==> config.mk <==
export PLATFORM = ihp-sg13g2
export DESIGN_NAME = pcm_i2s_rx_flat
export DESIGN_NICKNAME = d
export VERILOG_FILES = /design/src/rtl/pcm_pkg.sv /design/src/rtl/pcm_i2s_rx_if.sv /design/src/rtl/pcm_sync_edge.sv /design/src/rtl/pcm_i2s_rx.sv /design/src/flat_wrapper.sv
export SDC_FILE = /design/constraint.sdc
export NUM_CORES = 1
export LEC_CHECK = 0
export BUFFER_PORTS_ARGS = -buffer_cell sg13g2_buf_2
export CELL_PAD_IN_SITES_DETAIL_PLACEMENT = 1
export CELL_PAD_IN_SITES_GLOBAL_PLACEMENT = 1
export CORE_ASPECT_RATIO = 0.7
export CORE_MARGIN = 20
export CORE_UTILIZATION = 50
export CTS_CLUSTER_DIAMETER = 150
export DETAILED_ROUTE_END_ITERATION = 16
export PLACE_DENSITY = 0.85
export SETUP_SLACK_MARGIN = 0.5
export SLEW_MARGIN = 20
export SYNTH_ARGS = -nofsm -noshare
export SYNTH_HDL_FRONTEND = slang
export SYNTH_SLANG_ARGS = --single-unit
export TNS_END_PERCENT = 50
==> constraint.sdc <==
create_clock -name mclk -period 1.6 [get_ports mclk]
set_input_delay 0.32 -clock mclk [delete_from_list [all_inputs] [get_ports mclk]]
set_output_delay 0.32 -clock mclk [all_outputs]
set_load 0.01 [all_outputs]
==> src/rtl/pcm_pkg.sv <==
// Shared types and constants for the serial PCM receive path.
package pcm_pkg;

    localparam int unsigned PCM_SLOT_W       = 32;
    localparam int unsigned PCM_SYNC_DEFAULT = 2;

    typedef enum logic [1:0] {
        HUNT  = 2'd0,
        LEFT  = 2'd1,
        RIGHT = 2'd2
    } pcm_rx_state_t;

endpackage

==> src/rtl/pcm_i2s_rx_if.sv <==
// Serial link inputs and parallel PCM outputs of the I2S receiver.
interface pcm_i2s_rx_if
    import pcm_pkg::*;
#(
    parameter int unsigned SLOT_W = PCM_SLOT_W
) ();

    logic              bick;
    logic              lrck;
    logic              sdata;
    logic [SLOT_W-1:0] pcm_ldata;
    logic [SLOT_W-1:0] pcm_rdata;
    logic              pcm_valid;
    logic              frame_err;
    logic              locked;

    modport master (
        output bick, lrck, sdata,
        input  pcm_ldata, pcm_rdata, pcm_valid, frame_err, locked
    );

    modport slave (
        input  bick, lrck, sdata,
        output pcm_ldata, pcm_rdata, pcm_valid, frame_err, locked
    );

endinterface

==> src/rtl/pcm_sync_edge.sv <==
// N-stage synchroniser plus one delay flop; registered level and edge outputs
// all share the same latency so data and strobes stay aligned.
module pcm_sync_edge
    import pcm_pkg::*;
#(
    parameter int unsigned STAGES = PCM_SYNC_DEFAULT
) (
    input  logic clk,
    input  logic reset,
    input  logic din,
    output logic sync_o,
    output logic rise_o,
    output logic fall_o
);

    logic [STAGES-1:0] sync_q, sync_d;
    logic              dly_q, dly_d;
    logic              rise_q, rise_d;
    logic              fall_q, fall_d;

    always_comb begin
        sync_d = {sync_q[STAGES-2:0], din};
        dly_d  = sync_q[STAGES-1];
        rise_d = sync_q[STAGES-1] & ~dly_q;
        fall_d = ~sync_q[STAGES-1] & dly_q;
    end

    always_ff @(posedge clk) begin
        if (reset) begin
            sync_q <= '0;
            dly_q  <= 1'b0;
            rise_q <= 1'b0;
            fall_q <= 1'b0;
        end else begin
            sync_q <= sync_d;
            dly_q  <= dly_d;
            rise_q <= rise_d;
            fall_q <= fall_d;
        end
    end

    assign sync_o = dly_q;
    assign rise_o = rise_q;
    assign fall_o = fall_q;

endmodule

==> src/rtl/pcm_i2s_rx.sv <==
// I2S receiver: oversamples bick/lrck/sdata in the mclk domain, checks slot
// framing and emits each complete stereo pair with a one-cycle strobe.
module pcm_i2s_rx
    import pcm_pkg::*;
#(
    parameter int unsigned SLOT_W      = PCM_SLOT_W,
    parameter int unsigned SYNC_STAGES = PCM_SYNC_DEFAULT
) (
    input  logic         mclk,
    input  logic         reset,
    pcm_i2s_rx_if.slave  rx
);

    localparam int unsigned CNT_W = $clog2(SLOT_W + 2);
    localparam logic [CNT_W-1:0] CNT_FULL = CNT_W'(SLOT_W);
    localparam logic [CNT_W-1:0] CNT_OVER = CNT_W'(SLOT_W + 1);

    logic brise, bick_s, bick_fall;
    logic lrck_s, lrck_rise, lrck_fall;
    logic sdata_s, sdata_rise, sdata_fall;
    logic unused_edges;

    pcm_sync_edge #(.STAGES(SYNC_STAGES)) u_sync_bick (
        .clk(mclk), .reset(reset), .din(rx.bick),
        .sync_o(bick_s), .rise_o(brise), .fall_o(bick_fall)
    );
    pcm_sync_edge #(.STAGES(SYNC_STAGES)) u_sync_lrck (
        .clk(mclk), .reset(reset), .din(rx.lrck),
        .sync_o(lrck_s), .rise_o(lrck_rise), .fall_o(lrck_fall)
    );
    pcm_sync_edge #(.STAGES(SYNC_STAGES)) u_sync_sdata (
        .clk(mclk), .reset(reset), .din(rx.sdata),
        .sync_o(sdata_s), .rise_o(sdata_rise), .fall_o(sdata_fall)
    );

    assign unused_edges = ^{bick_s, bick_fall, lrck_rise, lrck_fall, sdata_rise, sdata_fall};

    pcm_rx_state_t     state_q, state_d;
    logic [CNT_W-1:0]  bitcnt_q, bitcnt_d;
    logic [SLOT_W-1:0] shreg_q, shreg_d;
    logic [SLOT_W-1:0] left_pend_q, left_pend_d;
    logic              lrck_prev_q, lrck_prev_d;
    logic [SLOT_W-1:0] pcm_ldata_q, pcm_ldata_d;
    logic [SLOT_W-1:0] pcm_rdata_q, pcm_rdata_d;
    logic              pcm_valid_q, pcm_valid_d;
    logic              frame_err_q, frame_err_d;
    logic              locked_q, locked_d;

    logic [SLOT_W-1:0] shift_c;
    logic [CNT_W-1:0]  cnt_inc_c;
    logic              bound_c, fall_bound_c, dir_ok_c;

    // Framing: count bits per slot, accept only SLOT_W-bit slots in L/R order
    always_comb begin
        state_d     = state_q;
        bitcnt_d    = bitcnt_q;
        shreg_d     = shreg_q;
        left_pend_d = left_pend_q;
        lrck_prev_d = lrck_prev_q;
        pcm_ldata_d = pcm_ldata_q;
        pcm_rdata_d = pcm_rdata_q;
        pcm_valid_d = 1'b0;
        frame_err_d = 1'b0;
        locked_d    = locked_q;

        shift_c      = {shreg_q[SLOT_W-2:0], sdata_s};
        cnt_inc_c    = (bitcnt_q == CNT_OVER) ? CNT_OVER : bitcnt_q + CNT_W'(1);
        bound_c      = lrck_s != lrck_prev_q;
        fall_bound_c = bound_c & ~lrck_s;
        dir_ok_c     = lrck_s == (state_q == LEFT);

        if (brise) begin
            shreg_d     = shift_c;
            lrck_prev_d = lrck_s;
            unique case (state_q)
                HUNT: begin
                    bitcnt_d = '0;
                    if (fall_bound_c) state_d = LEFT;
                end
                LEFT, RIGHT: begin
                    bitcnt_d = cnt_inc_c;
                    if (bound_c) begin
                        bitcnt_d = '0;
                        if (cnt_inc_c == CNT_FULL && dir_ok_c) begin
                            if (state_q == LEFT) begin
                                left_pend_d = shift_c;
                                state_d     = RIGHT;
                            end else begin
                                pcm_ldata_d = left_pend_q;
                                pcm_rdata_d = shift_c;
                                pcm_valid_d = 1'b1;
                                locked_d    = 1'b1;
                                state_d     = LEFT;
                            end
                        end else begin
                            frame_err_d = 1'b1;
                            locked_d    = 1'b0;
                            state_d     = fall_bound_c ? LEFT : HUNT;
                        end
                    end else if (cnt_inc_c == CNT_OVER) begin
                        frame_err_d = 1'b1;
                        locked_d    = 1'b0;
                        bitcnt_d    = '0;
                        state_d     = HUNT;
                    end
                end
                default: begin
                    bitcnt_d = '0;
                    state_d  = HUNT;
                end
            endcase
        end
    end

    always_ff @(posedge mclk) begin
        if (reset) begin
            state_q     <= HUNT;
            bitcnt_q    <= '0;
            shreg_q     <= '0;
            left_pend_q <= '0;
            lrck_prev_q <= 1'b0;
            pcm_ldata_q <= '0;
            pcm_rdata_q <= '0;
            pcm_valid_q <= 1'b0;
            frame_err_q <= 1'b0;
            locked_q    <= 1'b0;
        end else begin
            state_q     <= state_d;
            bitcnt_q    <= bitcnt_d;
            shreg_q     <= shreg_d;
            left_pend_q <= left_pend_d;
            lrck_prev_q <= lrck_prev_d;
            pcm_ldata_q <= pcm_ldata_d;
            pcm_rdata_q <= pcm_rdata_d;
            pcm_valid_q <= pcm_valid_d;
            frame_err_q <= frame_err_d;
            locked_q    <= locked_d;
        end
    end

    assign rx.pcm_ldata = pcm_ldata_q;
    assign rx.pcm_rdata = pcm_rdata_q;
    assign rx.pcm_valid = pcm_valid_q;
    assign rx.frame_err = frame_err_q;
    assign rx.locked    = locked_q;

endmodule

==> src/flat_wrapper.sv <==
// flat-port wrapper written by rule: the top's interface ports become plain ports
module pcm_i2s_rx_flat import pcm_pkg::*;
#(
    parameter int unsigned SLOT_W      = PCM_SLOT_W,
    parameter int unsigned SYNC_STAGES = PCM_SYNC_DEFAULT
)
  (mclk, reset, rx_bick, rx_lrck, rx_sdata, rx_pcm_ldata, rx_pcm_rdata, rx_pcm_valid, rx_frame_err, rx_locked);
  pcm_i2s_rx_if #(.SLOT_W(SLOT_W)) rx_i ();
  input  logic mclk;
  input  logic reset;
  input wire logic [$bits(rx_i.bick)-1:0] rx_bick;
  input wire logic [$bits(rx_i.lrck)-1:0] rx_lrck;
  input wire logic [$bits(rx_i.sdata)-1:0] rx_sdata;
  output wire logic [$bits(rx_i.pcm_ldata)-1:0] rx_pcm_ldata;
  output wire logic [$bits(rx_i.pcm_rdata)-1:0] rx_pcm_rdata;
  output wire logic [$bits(rx_i.pcm_valid)-1:0] rx_pcm_valid;
  output wire logic [$bits(rx_i.frame_err)-1:0] rx_frame_err;
  output wire logic [$bits(rx_i.locked)-1:0] rx_locked;
  assign rx_i.bick = rx_bick;
  assign rx_i.lrck = rx_lrck;
  assign rx_i.sdata = rx_sdata;
  assign rx_pcm_ldata = rx_i.pcm_ldata;
  assign rx_pcm_rdata = rx_i.pcm_rdata;
  assign rx_pcm_valid = rx_i.pcm_valid;
  assign rx_frame_err = rx_i.frame_err;
  assign rx_locked = rx_i.locked;
  pcm_i2s_rx #(.SLOT_W(SLOT_W), .SYNC_STAGES(SYNC_STAGES)) u_core (.mclk(mclk), .reset(reset), .rx(rx_i));
endmodule
==> run summary, run 1 <==
POWER
---------------------------------------------------------------------------------
Combinational share of power                                                0.016
Net switching power of the design                                        1.633 mW
Internal portion of total power                                          8.066 mW
Peak supply drop                                                       0.006289 V
Leakage power of the design                                              463.3 nW
Sequential share of power                                                   0.521
Ratio of total power to cell area                                    554.8 nW/µm²
Switch share                                                               0.1683
Clk pwr share                                                               0.462

DIE
---------------------------------------------------------------------------------
Placement row count                                                            34
Core Footprint                                                          24550 µm²
Die Wd                                                                   231.5 µm
IO Count                                                                       72
Initial Util                                                               0.5225
Die Footprint                                                           40280 µm²
Well-Tap Cells                                                                  0
Die height                                                               174.0 µm

TIMING
---------------------------------------------------------------------------------
Number of hold violations in the final report                                   0
Worst slew margin                                                          0.8857
Setup repair after global routing missed its margin                           yes
Number of max-fanout violations in the final report                             1
Final critical path time including I/O delays and setup                   1323 ps
TNS Setup                                                                    0 ps
Setup Skew                                                               8.681 ps
Final-report max-slew violation count                                           0
Count of endpoints failing setup in the final report                            0
Slew at the pin closest to its max-slew limit                            286.6 ps
Part of the cycle the worst path needs                                     0.8268
F_max                                                                   755.9 MHz
Worst-case setup margin in the final layout                              277.1 ps

CRITICAL PATH
---------------------------------------------------------------------------------
Type of element launching the critical path                                  flop
Crit Path Max Fanout                                                            4
Number of cell instances on the worst register-to-register path                 7
Kind of end point of the critical path                                       flop
Class of the most critical setup path                                  reg -> reg
Worst endpoint required time                                              1830 ps
Critical path arrival                                                     1550 ps

OUTCOME
---------------------------------------------------------------------------------
Failing checks                                                       max-fanout violations
Outcome                                                              finished, violations left

DRT
---------------------------------------------------------------------------------
Via count                                                                    6378
Post-detailed-route wirelength per cell                                  39.24 µm
Detailed-router iteration count before antenna repair                           5
Antenna Violating Nets Remaining                                                0
Routed via count divided by cell count                                      6.404
Residual DRC count                                                              0
Final Routed Wirelength                                                  39.08 mm
Iteration-0 DRC Markers                                                       448

CTS
---------------------------------------------------------------------------------
CTS tree                                                                    built
H-Tree Level Count                                                              5
CTS Hold Buffers Added                                                          0
Clk Latency, worst-skew pair                                               380 ps
Clock buffers created by TritonCTS                                             49
Maximum number of buffers from clock root to sink                               3
Number of clock sinks                                                         149
Root buffer selected by CTS                                                 buf_8
Clock slew seen by the registers of the worst setup and hold paths          30 ps

SYNTHESIS
---------------------------------------------------------------------------------
Synth top area cells                                                 dfrbpq_1 (57%), nand2_2 (9.4%), nand2_1 (8.6%)
Yosys Warn Count                                                                1
Cell taking the most area after synthesis                                dfrbpq_1
Post-synthesis instance total                                                 658
Flip-flop cell with the highest count after synthesis                    dfrbpq_1
Number of unique standard cell types used by synthesis                         33
Synthesized area                                                        12830 µm²
Mapped Avg Cell Area                                                    19.50 µm²
Post-synthesis sequential element count                                       149
Portion of synthesized cell area occupied by the leading cell type         0.5689
Sequential fraction of the synthesis area                                  0.5689

CELLS AND AREA
---------------------------------------------------------------------------------
Share of layout cells above drive strength 1                               0.4518
Final Instance Area                                                     17480 µm²
Diode count                                                                     0
Fillers                                                                      1447
Commonest non-fill, non-tap cell in the layout                            nand2_2
Synth-to-Final Area Change                                                 36.28%
Top library cells by usage in the layout, fill and taps aside        nand2_2 (160), tiehi (149), dfrbpq_1 (141)
Total Nets Final                                                              992

PLACEMENT
---------------------------------------------------------------------------------
Worst slack after detailed placement                                     117.1 ps
DP Area                                                                 14070 µm²
Routability congestion estimate from global placement                      0.5033
Port bufs                                                                      71
Detailed-placement wirelength estimate                                   18.72 mm

MIN PATH
---------------------------------------------------------------------------------
Worst Hold Path Cells                                                           2
Tightest Hold Check Type                                                in -> reg

GLOBAL ROUTING
---------------------------------------------------------------------------------
Total routing usage reported by global routing                             0.1092
Via count of the first global-routing pass                                   6267
First-pass GRT wire length                                               49.97 mm
Remaining global-route overflow                                                 0
Antenna violations before repair                                                0
Largest net degree at the start of global routing                              17

FLOW RUN
---------------------------------------------------------------------------------
Max-cap violations                                                              0

[what timing repair did]
item | 4_1_cts | 5_1_grt
resized for setup | 137 | 92
setup endpoints to repair | 122 | 135
pin swaps | 29 | 33
setup buffers | 23 | 15
cloned | 0 | 0
[sequential cells by signal, summed over array words and instances (netlist names), 2 cells and up]
signal	count
u_core.u_sync_lrck.sync_q	2
u_core.shreg_q	31
u_core.u_sync_bick.sync_q	2
u_core.rx.pcm_rdata	32
u_core.state_q	2
u_core.left_pend_q	32
u_core.rx.pcm_ldata	32
u_core.bitcnt_q	6
u_core.u_sync_sdata.sync_q	2
[worst paths after layout]
kind,from,to,slack (ps)
worst min-delay path,rx_sdata,u_core.u_sync_sdata.sync_q[0],100
worst max register to register,u_core.state_q[0],u_core.rx.locked,280
worst min register to register,u_core.u_sync_sdata.sync_q[0],u_core.u_sync_sdata.sync_q[1],260
worst max-delay path,u_core.state_q[0],u_core.rx.locked,280
[kinds of logic after synthesis]
kind of cell    Yosys count  share of synthesized area
buf+inv                  54                    0.08273
other cells               1                  0.0005657
flops                   149                     0.5689
xor+xnor                  5                   0.005657
compound gates          139                     0.1245
simple gates            310                     0.2176
[through the flow]
step	util	power (mW)	hold slack (ps)	cells
final	0.7121	9.700	96.77	996
after global routing	0.7121	9.889	72.49	996
after CTS	0.6763	9.515	86.16	981
after detailed placement	0.5731	5.215	221.3	898
after global placement	0.5731	5.211	219.4	898
after floorplan	-	5.183	214.4	806
[Yosys cell counts (all sizes together) (2+ instances only)]
master	n
a21oi	134
nor4	5
or4	2
nand2b	5
nor3	2
o21ai	3
and3	2
inv	5
nand4	2
xnor2	2
nand3	4
buf	49
nand3b	2
xor2	3
dfrbpq	149
and2	4
nand2	263
nor2	5
nor2b	12
[power by group through the flow]
stage | Combinational, mW | Clock (mW) | Sequential [mW]
floorplan | 0.0835 | 0 | 5.10
global placement | 0.112 | 0 | 5.10
detailed placement | 0.115 | 0 | 5.10
CTS | 0.119 | 4.34 | 5.06
global route | 0.173 | 4.66 | 5.06
finish | 0.159 | 4.48 | 5.06
[critical path, cell delays in order, from the launching register on]
cell      delay (ps)
dfrbpq_2         200
nor2b_2          130
buf_1            100
buf_1            110
nand4_1          210
o21ai_1          200
o21ai_1          110
a21oi_1          130
[metal layers]
layer | track usage | wire length (µm)
Metal2 | 0.3027 | 21110
Metal3 | 0.1466 | 15340
Metal4 | 0.006735 | 2633
Metal5 | 0 | 0
[cell type report]
class | instances | area, µm² | area share
clock buffer | 49 | 1504 | 0.08603
clock inverter | 11 | 59.88 | 0.003425
inverter | 5 | 29.03 | 0.001660
multi-input combinational | 454 | 4837 | 0.2767
sequential | 149 | 7314 | 0.4183
tie | 149 | 1081 | 0.06185
timing repair buffer | 179 | 2658 | 0.1520
(Power assumes the default switching activity.)
==> run 2, diff against run 1 <==
CORE_UTILIZATION = 44   (was 50)
PLACE_DENSITY = 0.79   (was 0.85)
clock period = 1.12 ns   (was 1.6 ns; I/O delays follow)
==> run summary, run 2 (synthesized netlist as in run 1, its figures left out) <==
OUTCOME
---------------------------------------------------------------------------------
Outcome                                                              finished, violations left
Failing checks                                                       max-fanout violations, negative setup slack

CTS
---------------------------------------------------------------------------------
Root buffer selected by CTS                                                 buf_8
H-Tree Level Count                                                              5   unchanged
Maximum number of buffers from clock root to sink                               3   unchanged
Number of clock sinks                                                         149   unchanged
Clk Latency, worst-skew pair                                               390 ps   about the same
Clock slew seen by the registers of the worst setup and hold paths          30 ps   about the same
Clock buffers created by TritonCTS                                             49   unchanged
CTS tree                                                                    built

CELLS AND AREA
---------------------------------------------------------------------------------
Final Instance Area                                                     19460 µm²   +11%
Synth-to-Final Area Change                                                 51.68%
Total Nets Final                                                             1024   +3.2%
Top library cells by usage in the layout, fill and taps aside        nand2_2 (177), tiehi (149), buf_8 (115)
Commonest non-fill, non-tap cell in the layout                            nand2_2
Share of layout cells above drive strength 1                               0.5516   +0.09975
Diode count                                                                     0   unchanged

CRITICAL PATH
---------------------------------------------------------------------------------
Critical path arrival                                                     1600 ps   +50 ps
Worst setup slack for register-to-register paths                          -250 ps   -530 ps
Kind of end point of the critical path                                       flop
Type of element launching the critical path                                  flop
Class of the most critical setup path                                  reg -> reg
Crit Path Max Fanout                                                            4   unchanged
Number of cell instances on the worst register-to-register path                 8   +1
Worst endpoint required time                                              1350 ps   -480 ps
Reg2Reg Capture Point                                                u_core.bitcnt_q[0]
Reg-to-reg startpoint                                                u_core.state_q[0]

DIE
---------------------------------------------------------------------------------
IO Count                                                                       72   unchanged
Die Footprint                                                           44640 µm²   +11%
Core Footprint                                                          28460 µm²   +16%
Well-Tap Cells                                                                  0   unchanged
Placement row count                                                            37   +8.8%
Die Wd                                                                   244.1 µm   +5.5%
Initial Util                                                               0.4507   -0.07181
Die height                                                               182.9 µm   +5.1%

DRT
---------------------------------------------------------------------------------
Via count                                                                    6215   -2.6%
Post-detailed-route wirelength per cell                                  36.23 µm   -7.7%
Routed via count divided by cell count                                      6.046   -5.6%
Total routed wire length on the Metal2 layer                             21.31 mm   +0.94%
Residual DRC count                                                              0   unchanged
Iteration-0 DRC Markers                                                       521   +16%
Detailed-router iteration count before antenna repair                           4   -1
Metal3 routed wirelength                                                 14.03 mm   -8.5%
Antenna Violating Nets Remaining                                                0   unchanged
Final Routed Wirelength                                                  37.24 mm   -4.7%
Metal4 layer wire length in the routed design                            1.830 mm   -30%

TIMING
---------------------------------------------------------------------------------
Setup repair after global routing missed its margin                           yes
Worst-case setup margin in the final layout                             -249.1 ps   -526.2 ps
Worst slew margin                                                          0.8957   +0.009968
Hold_ws                                                                  81.46 ps   -15.31 ps
TNS Setup                                                               -17330 ps   -17330 ps
Number of hold violations in the final report                                   0   unchanged
Number of max-fanout violations in the final report                             1   unchanged
Slew at the pin closest to its max-slew limit                            261.6 ps   -24.99 ps
Final critical path time including I/O delays and setup                   1369 ps   +46.24 ps
Count of endpoints failing setup in the final report                          106   +106
Part of the cycle the worst path needs                                      1.222   +0.3956
F_max                                                                   730.4 MHz   -3.4%
Final-report max-slew violation count                                           0   unchanged
Setup Skew                                                               18.10 ps   +9.419 ps

POWER
---------------------------------------------------------------------------------
Combinational share of power                                                0.020   +0.004
Internal portion of total power                                          11.58 mW   +44%
Clk pwr share                                                               0.459   -0.003
Ratio of total power to cell area                                    713.1 nW/µm²   +29%
Leakage power of the design                                              658.1 nW   +42%
Net switching power of the design                                        2.295 mW   +41%
Sequential share of power                                                   0.521   about the same
Overall power consumption                                                13.88 mW   +43%
Peak supply drop                                                       0.007104 V   +13%
Switch share                                                               0.1654   -0.002953

PLACEMENT
---------------------------------------------------------------------------------
Routability congestion estimate from global placement                      0.4807   -4.5%
Detailed-placement wirelength estimate                                   18.80 mm   +0.44%
Port bufs                                                                      71   unchanged
Worst slack after detailed placement                                    -138.0 ps   -255.1 ps
DP Area                                                                 14600 µm²   +3.8%

GLOBAL ROUTING
---------------------------------------------------------------------------------
Via count of the first global-routing pass                                   6266   -0.016%
Remaining global-route overflow                                                 0   unchanged
Total routing usage reported by global routing                            0.09688   -0.01234
Antenna violations before repair                                                0   unchanged
Largest net degree at the start of global routing                              17   unchanged
First-pass GRT wire length                                               48.93 mm   -2.1%

MIN PATH
---------------------------------------------------------------------------------
Beginning of the worst hold path                                            reset
Worst Hold Path Cells                                                           3   +1
End point of the most critical hold path                             u_core.shreg_q[26]
Tightest Hold Check Type                                                in -> reg

FLOW RUN
---------------------------------------------------------------------------------
Max-cap violations                                                              0   unchanged

run 2: stage by stage:
step / utilization / std cells
finish: 0.6836 / 1028
global route: 0.6836 / 1028
CTS: 0.6495 / 1012
detailed placement: 0.5129 / 928
global placement: 0.5129 / 928
floorplan: - / 806
run 2: final cells by class:
class	count	area [µm²]
tie	149	1081
sequential	149	7414
fill	1572	9005
timing repair buffer	211	4329
clock inverter	11	59.88
clock buffer	49	1504
multi-input combinational	454	5015
inverter	5	56.25
run 2: critical path: stages, from the launching register on:
cell and delay [ps]:
dfrbpq_2 200, buf_2 80, xor2_1 170, buf_1 110, buf_2 80, nand3_1 180, nor4_2 180, a21oi_1 80
nor2_1 130
run 2: how the worst max path moves through the flow:
stage,depth (start not counted),slack (ps),to,startpoint
finish,8,-250,u_core.bitcnt_q[0],u_core.state_q[0]
CTS,8,-70,u_core.left_pend_q[5],u_core.state_q[0]
global placement,8,-40,u_core.left_pend_q[27],u_core.state_q[0]
detailed placement,8,-140,u_core.left_pend_q[27],u_core.state_q[0]
floorplan,9,30,u_core.rx.pcm_ldata[10],u_core.bitcnt_q[1]
global route,9,-320,u_core.left_pend_q[8],u_core.state_q[1]
run 2: metal layers:
layer   global-route usage  part of all wire
Metal5                   0            0.0019
Metal4            0.002937             0.049
Metal3              0.1357              0.38
Metal2              0.2626              0.57
run 2: timing repair:
item | in CTS | in global routing
hold endpoints to repair | 3 | 0
gates resized for setup | 269 | 109
setup buffers | 20 | 16
hold buffers | 4 | 0
pin swaps | 71 | 57
setup endpoints to repair | 206 | 206
run 2: power groups by stage:
stage / clock network, mW / logic [mW] / registers, mW
floorplan: 0 / 0.119 / 7.28
global placement: 0 / 0.175 / 7.29
detailed placement: 0 / 0.180 / 7.29
CTS: 6.20 / 0.225 / 7.23
global route: 6.65 / 0.300 / 7.23
finish: 6.36 / 0.279 / 7.23
==> run 3, diff against run 2 <==
SKIP_CTS_REPAIR_TIMING = 1   (was unset)
==> run summary, run 3 (synthesized netlist as in run 1, its figures left out) <==
OUTCOME
---------------------------------------------------------------------------------
Outcome                                                              finished, violations left
Failing checks                                                       max-fanout violations, negative setup slack

DRT
---------------------------------------------------------------------------------
Iteration-0 DRC Markers                                                       306   -41%
Residual DRC count                                                              0   unchanged
Routed via count divided by cell count                                      5.645   -6.6%
Post-detailed-route wirelength per cell                                  31.80 µm   -12%
Final Routed Wirelength                                                  32.31 mm   -13%
Detailed-router iteration count before antenna repair                           4   unchanged
Via count                                                                    5735   -7.7%
Antenna Violating Nets Remaining                                                0   unchanged

CELLS AND AREA
---------------------------------------------------------------------------------
Total Nets Final                                                             1012   -1.2%
Synth-to-Final Area Change                                                 42.38%
Fillers                                                                      1686   +7.3%
Total area of multi-input combinational cells                            4850 µm²   -3.3%
Diode count                                                                     0   unchanged
Top library cells by usage in the layout, fill and taps aside        nand2_2 (161), tiehi (149), nand2_1 (102)
Final Instance Area                                                     18270 µm²   -6.1%
Commonest non-fill, non-tap cell in the layout                            nand2_2
Layout Utilization                                                         0.6418   -0.04188
Sequential cell area                                                     7397 µm²   -0.22%
Non-Filler Instances                                                         1016   -1.2%
Share of layout cells above drive strength 1                               0.5039   -0.04762

POWER
---------------------------------------------------------------------------------
Overall power consumption                                                13.71 mW   -1.2%
Leakage power of the design                                              695.2 nW   +5.6%
Peak supply drop                                                        0.01426 V   +100%
Ratio of total power to cell area                                    750.7 nW/µm²   +5.3%

CRITICAL PATH
---------------------------------------------------------------------------------
Crit Path Max Fanout                                                            8   +4
Kind of end point of the critical path                                       flop
Critical path arrival                                                     1530 ps   -70 ps
Worst endpoint required time                                              1360 ps   about the same
Type of element launching the critical path                                  flop
Class of the most critical setup path                                  reg -> reg

TIMING
---------------------------------------------------------------------------------
Worst slew margin                                                          0.8919   -0.003750
Worst-case setup margin in the final layout                             -175.7 ps   +73.37 ps
Part of the cycle the worst path needs                                      1.157   -0.06551
Slew at the pin closest to its max-slew limit                            271.0 ps   +9.403 ps
Final-report max-slew violation count                                           0   unchanged
Setup Skew                                                               13.46 ps   -4.636 ps
Setup repair after global routing missed its margin                           yes
Count of endpoints failing setup in the final report                          106   unchanged
F_max                                                                   771.8 MHz   +5.7%
Number of max-fanout violations in the final report                             1   unchanged
Final critical path time including I/O delays and setup                   1296 ps   -73.37 ps
Number of hold violations in the final report                                   0   unchanged

DIE
---------------------------------------------------------------------------------
Placement row count                                                            37   unchanged
Die Wd                                                                   244.1 µm   unchanged
Well-Tap Cells                                                                  0   unchanged
Die height                                                               182.9 µm   unchanged
IO Count                                                                       72   unchanged
Initial Util                                                               0.4507   unchanged
Core Footprint                                                          28460 µm²   unchanged
Die Footprint                                                           44640 µm²   unchanged

CTS
---------------------------------------------------------------------------------
H-Tree Level Count                                                              5   unchanged
Clock buffers created by TritonCTS                                             49   unchanged
Root buffer selected by CTS                                                 buf_8
Clock slew seen by the registers of the worst setup and hold paths          30 ps   about the same
CTS tree                                                                    built
Clk Latency, worst-skew pair                                               380 ps   about the same
Number of clock sinks                                                         149   unchanged
Maximum number of buffers from clock root to sink                               3   unchanged

GLOBAL ROUTING
---------------------------------------------------------------------------------
Total routing usage reported by global routing                            0.07746   -0.01942
Remaining global-route overflow                                                 0   unchanged
Via count of the first global-routing pass                                   5742   -8.4%
First-pass GRT wire length                                               40.23 mm   -18%
Largest net degree at the start of global routing                              17   unchanged
Antenna violations before repair                                                0   unchanged

FLOW RUN
---------------------------------------------------------------------------------
Max-cap violations                                                              0   unchanged

PLACEMENT
---------------------------------------------------------------------------------
DP Area                                                                 14600 µm²   unchanged
Port bufs                                                                      71   unchanged
Worst slack after detailed placement                                    -138.0 ps   unchanged
Detailed-placement wirelength estimate                                   18.80 mm   unchanged
Placed cells                                                                  928   unchanged
Routability congestion estimate from global placement                      0.4807   unchanged

MIN PATH
---------------------------------------------------------------------------------
Tightest Hold Check Type                                                in -> reg

[run 3: cell count changes in the layout (fill, tap and decap cells not counted), sizes merged]
cell	previous run	this run
dlygate4sd3	4	3
buf	256	245
[run 3: routing by layer]
metal   share of wire  global-route usage  vias to the layer above  routed length (µm)
Metal1              -                   -                     2828                   -
Metal4          0.020                   0                        4                 648
Metal2           0.60              0.2044                     2796               19500
Metal3           0.37              0.1148                      107               12110
Metal5         0.0016                   0                        -                  53
[run 3: critical path: stages, from the launching register on]
cell      delay, ps
dfrbpq_2        200
buf_2            90
xor2_1          160
and2_2          170
and3_2          180
buf_8           110
buf_8            80
nand2_1          60
a21oi_1          90
[run 3: area by class of cell]
cell class | count | share of cell area
multi-input combinational | 454 | 0.2655
tie | 149 | 0.05920
clock buffer | 49 | 0.08234
clock inverter | 11 | 0.003278
timing repair buffer | 199 | 0.1829
sequential | 149 | 0.4049
inverter | 5 | 0.001887
[run 3: final timing paths]
| check | from | end | slack (ps) | cells after the start |
|---|---|---|---|---|
| max | u_core.state_q[0] | u_core.left_pend_q[23] | -180 | 8 |
| min | reset | u_core.u_sync_lrck.sync_q[0] | 20 | 2 |
| max reg2reg | u_core.state_q[0] | u_core.left_pend_q[23] | -180 | 8 |
| min reg2reg | u_core.u_sync_bick.sync_o | u_core.u_sync_bick.rise_o | 240 | 1 |
[run 3: power breakdown]
part	total (mW)	switching, mW	internal (mW)
Sequential	7.23	0.00375	7.23
Combinational	0.232	0.174	0.0572
Clock	6.25	1.98	4.26
Total	13.7	2.16	11.6
[run 3: stage by stage]
step           TNS [ps]  hold slack [ps]
2_1_floorplan         0            214.4
3_3_place_gp      -1064            219.9
3_5_place_dp      -4805            230.7
4_1_cts           -8600           -18.33
5_1_grt          -13510            17.72
6_report         -11550            19.16
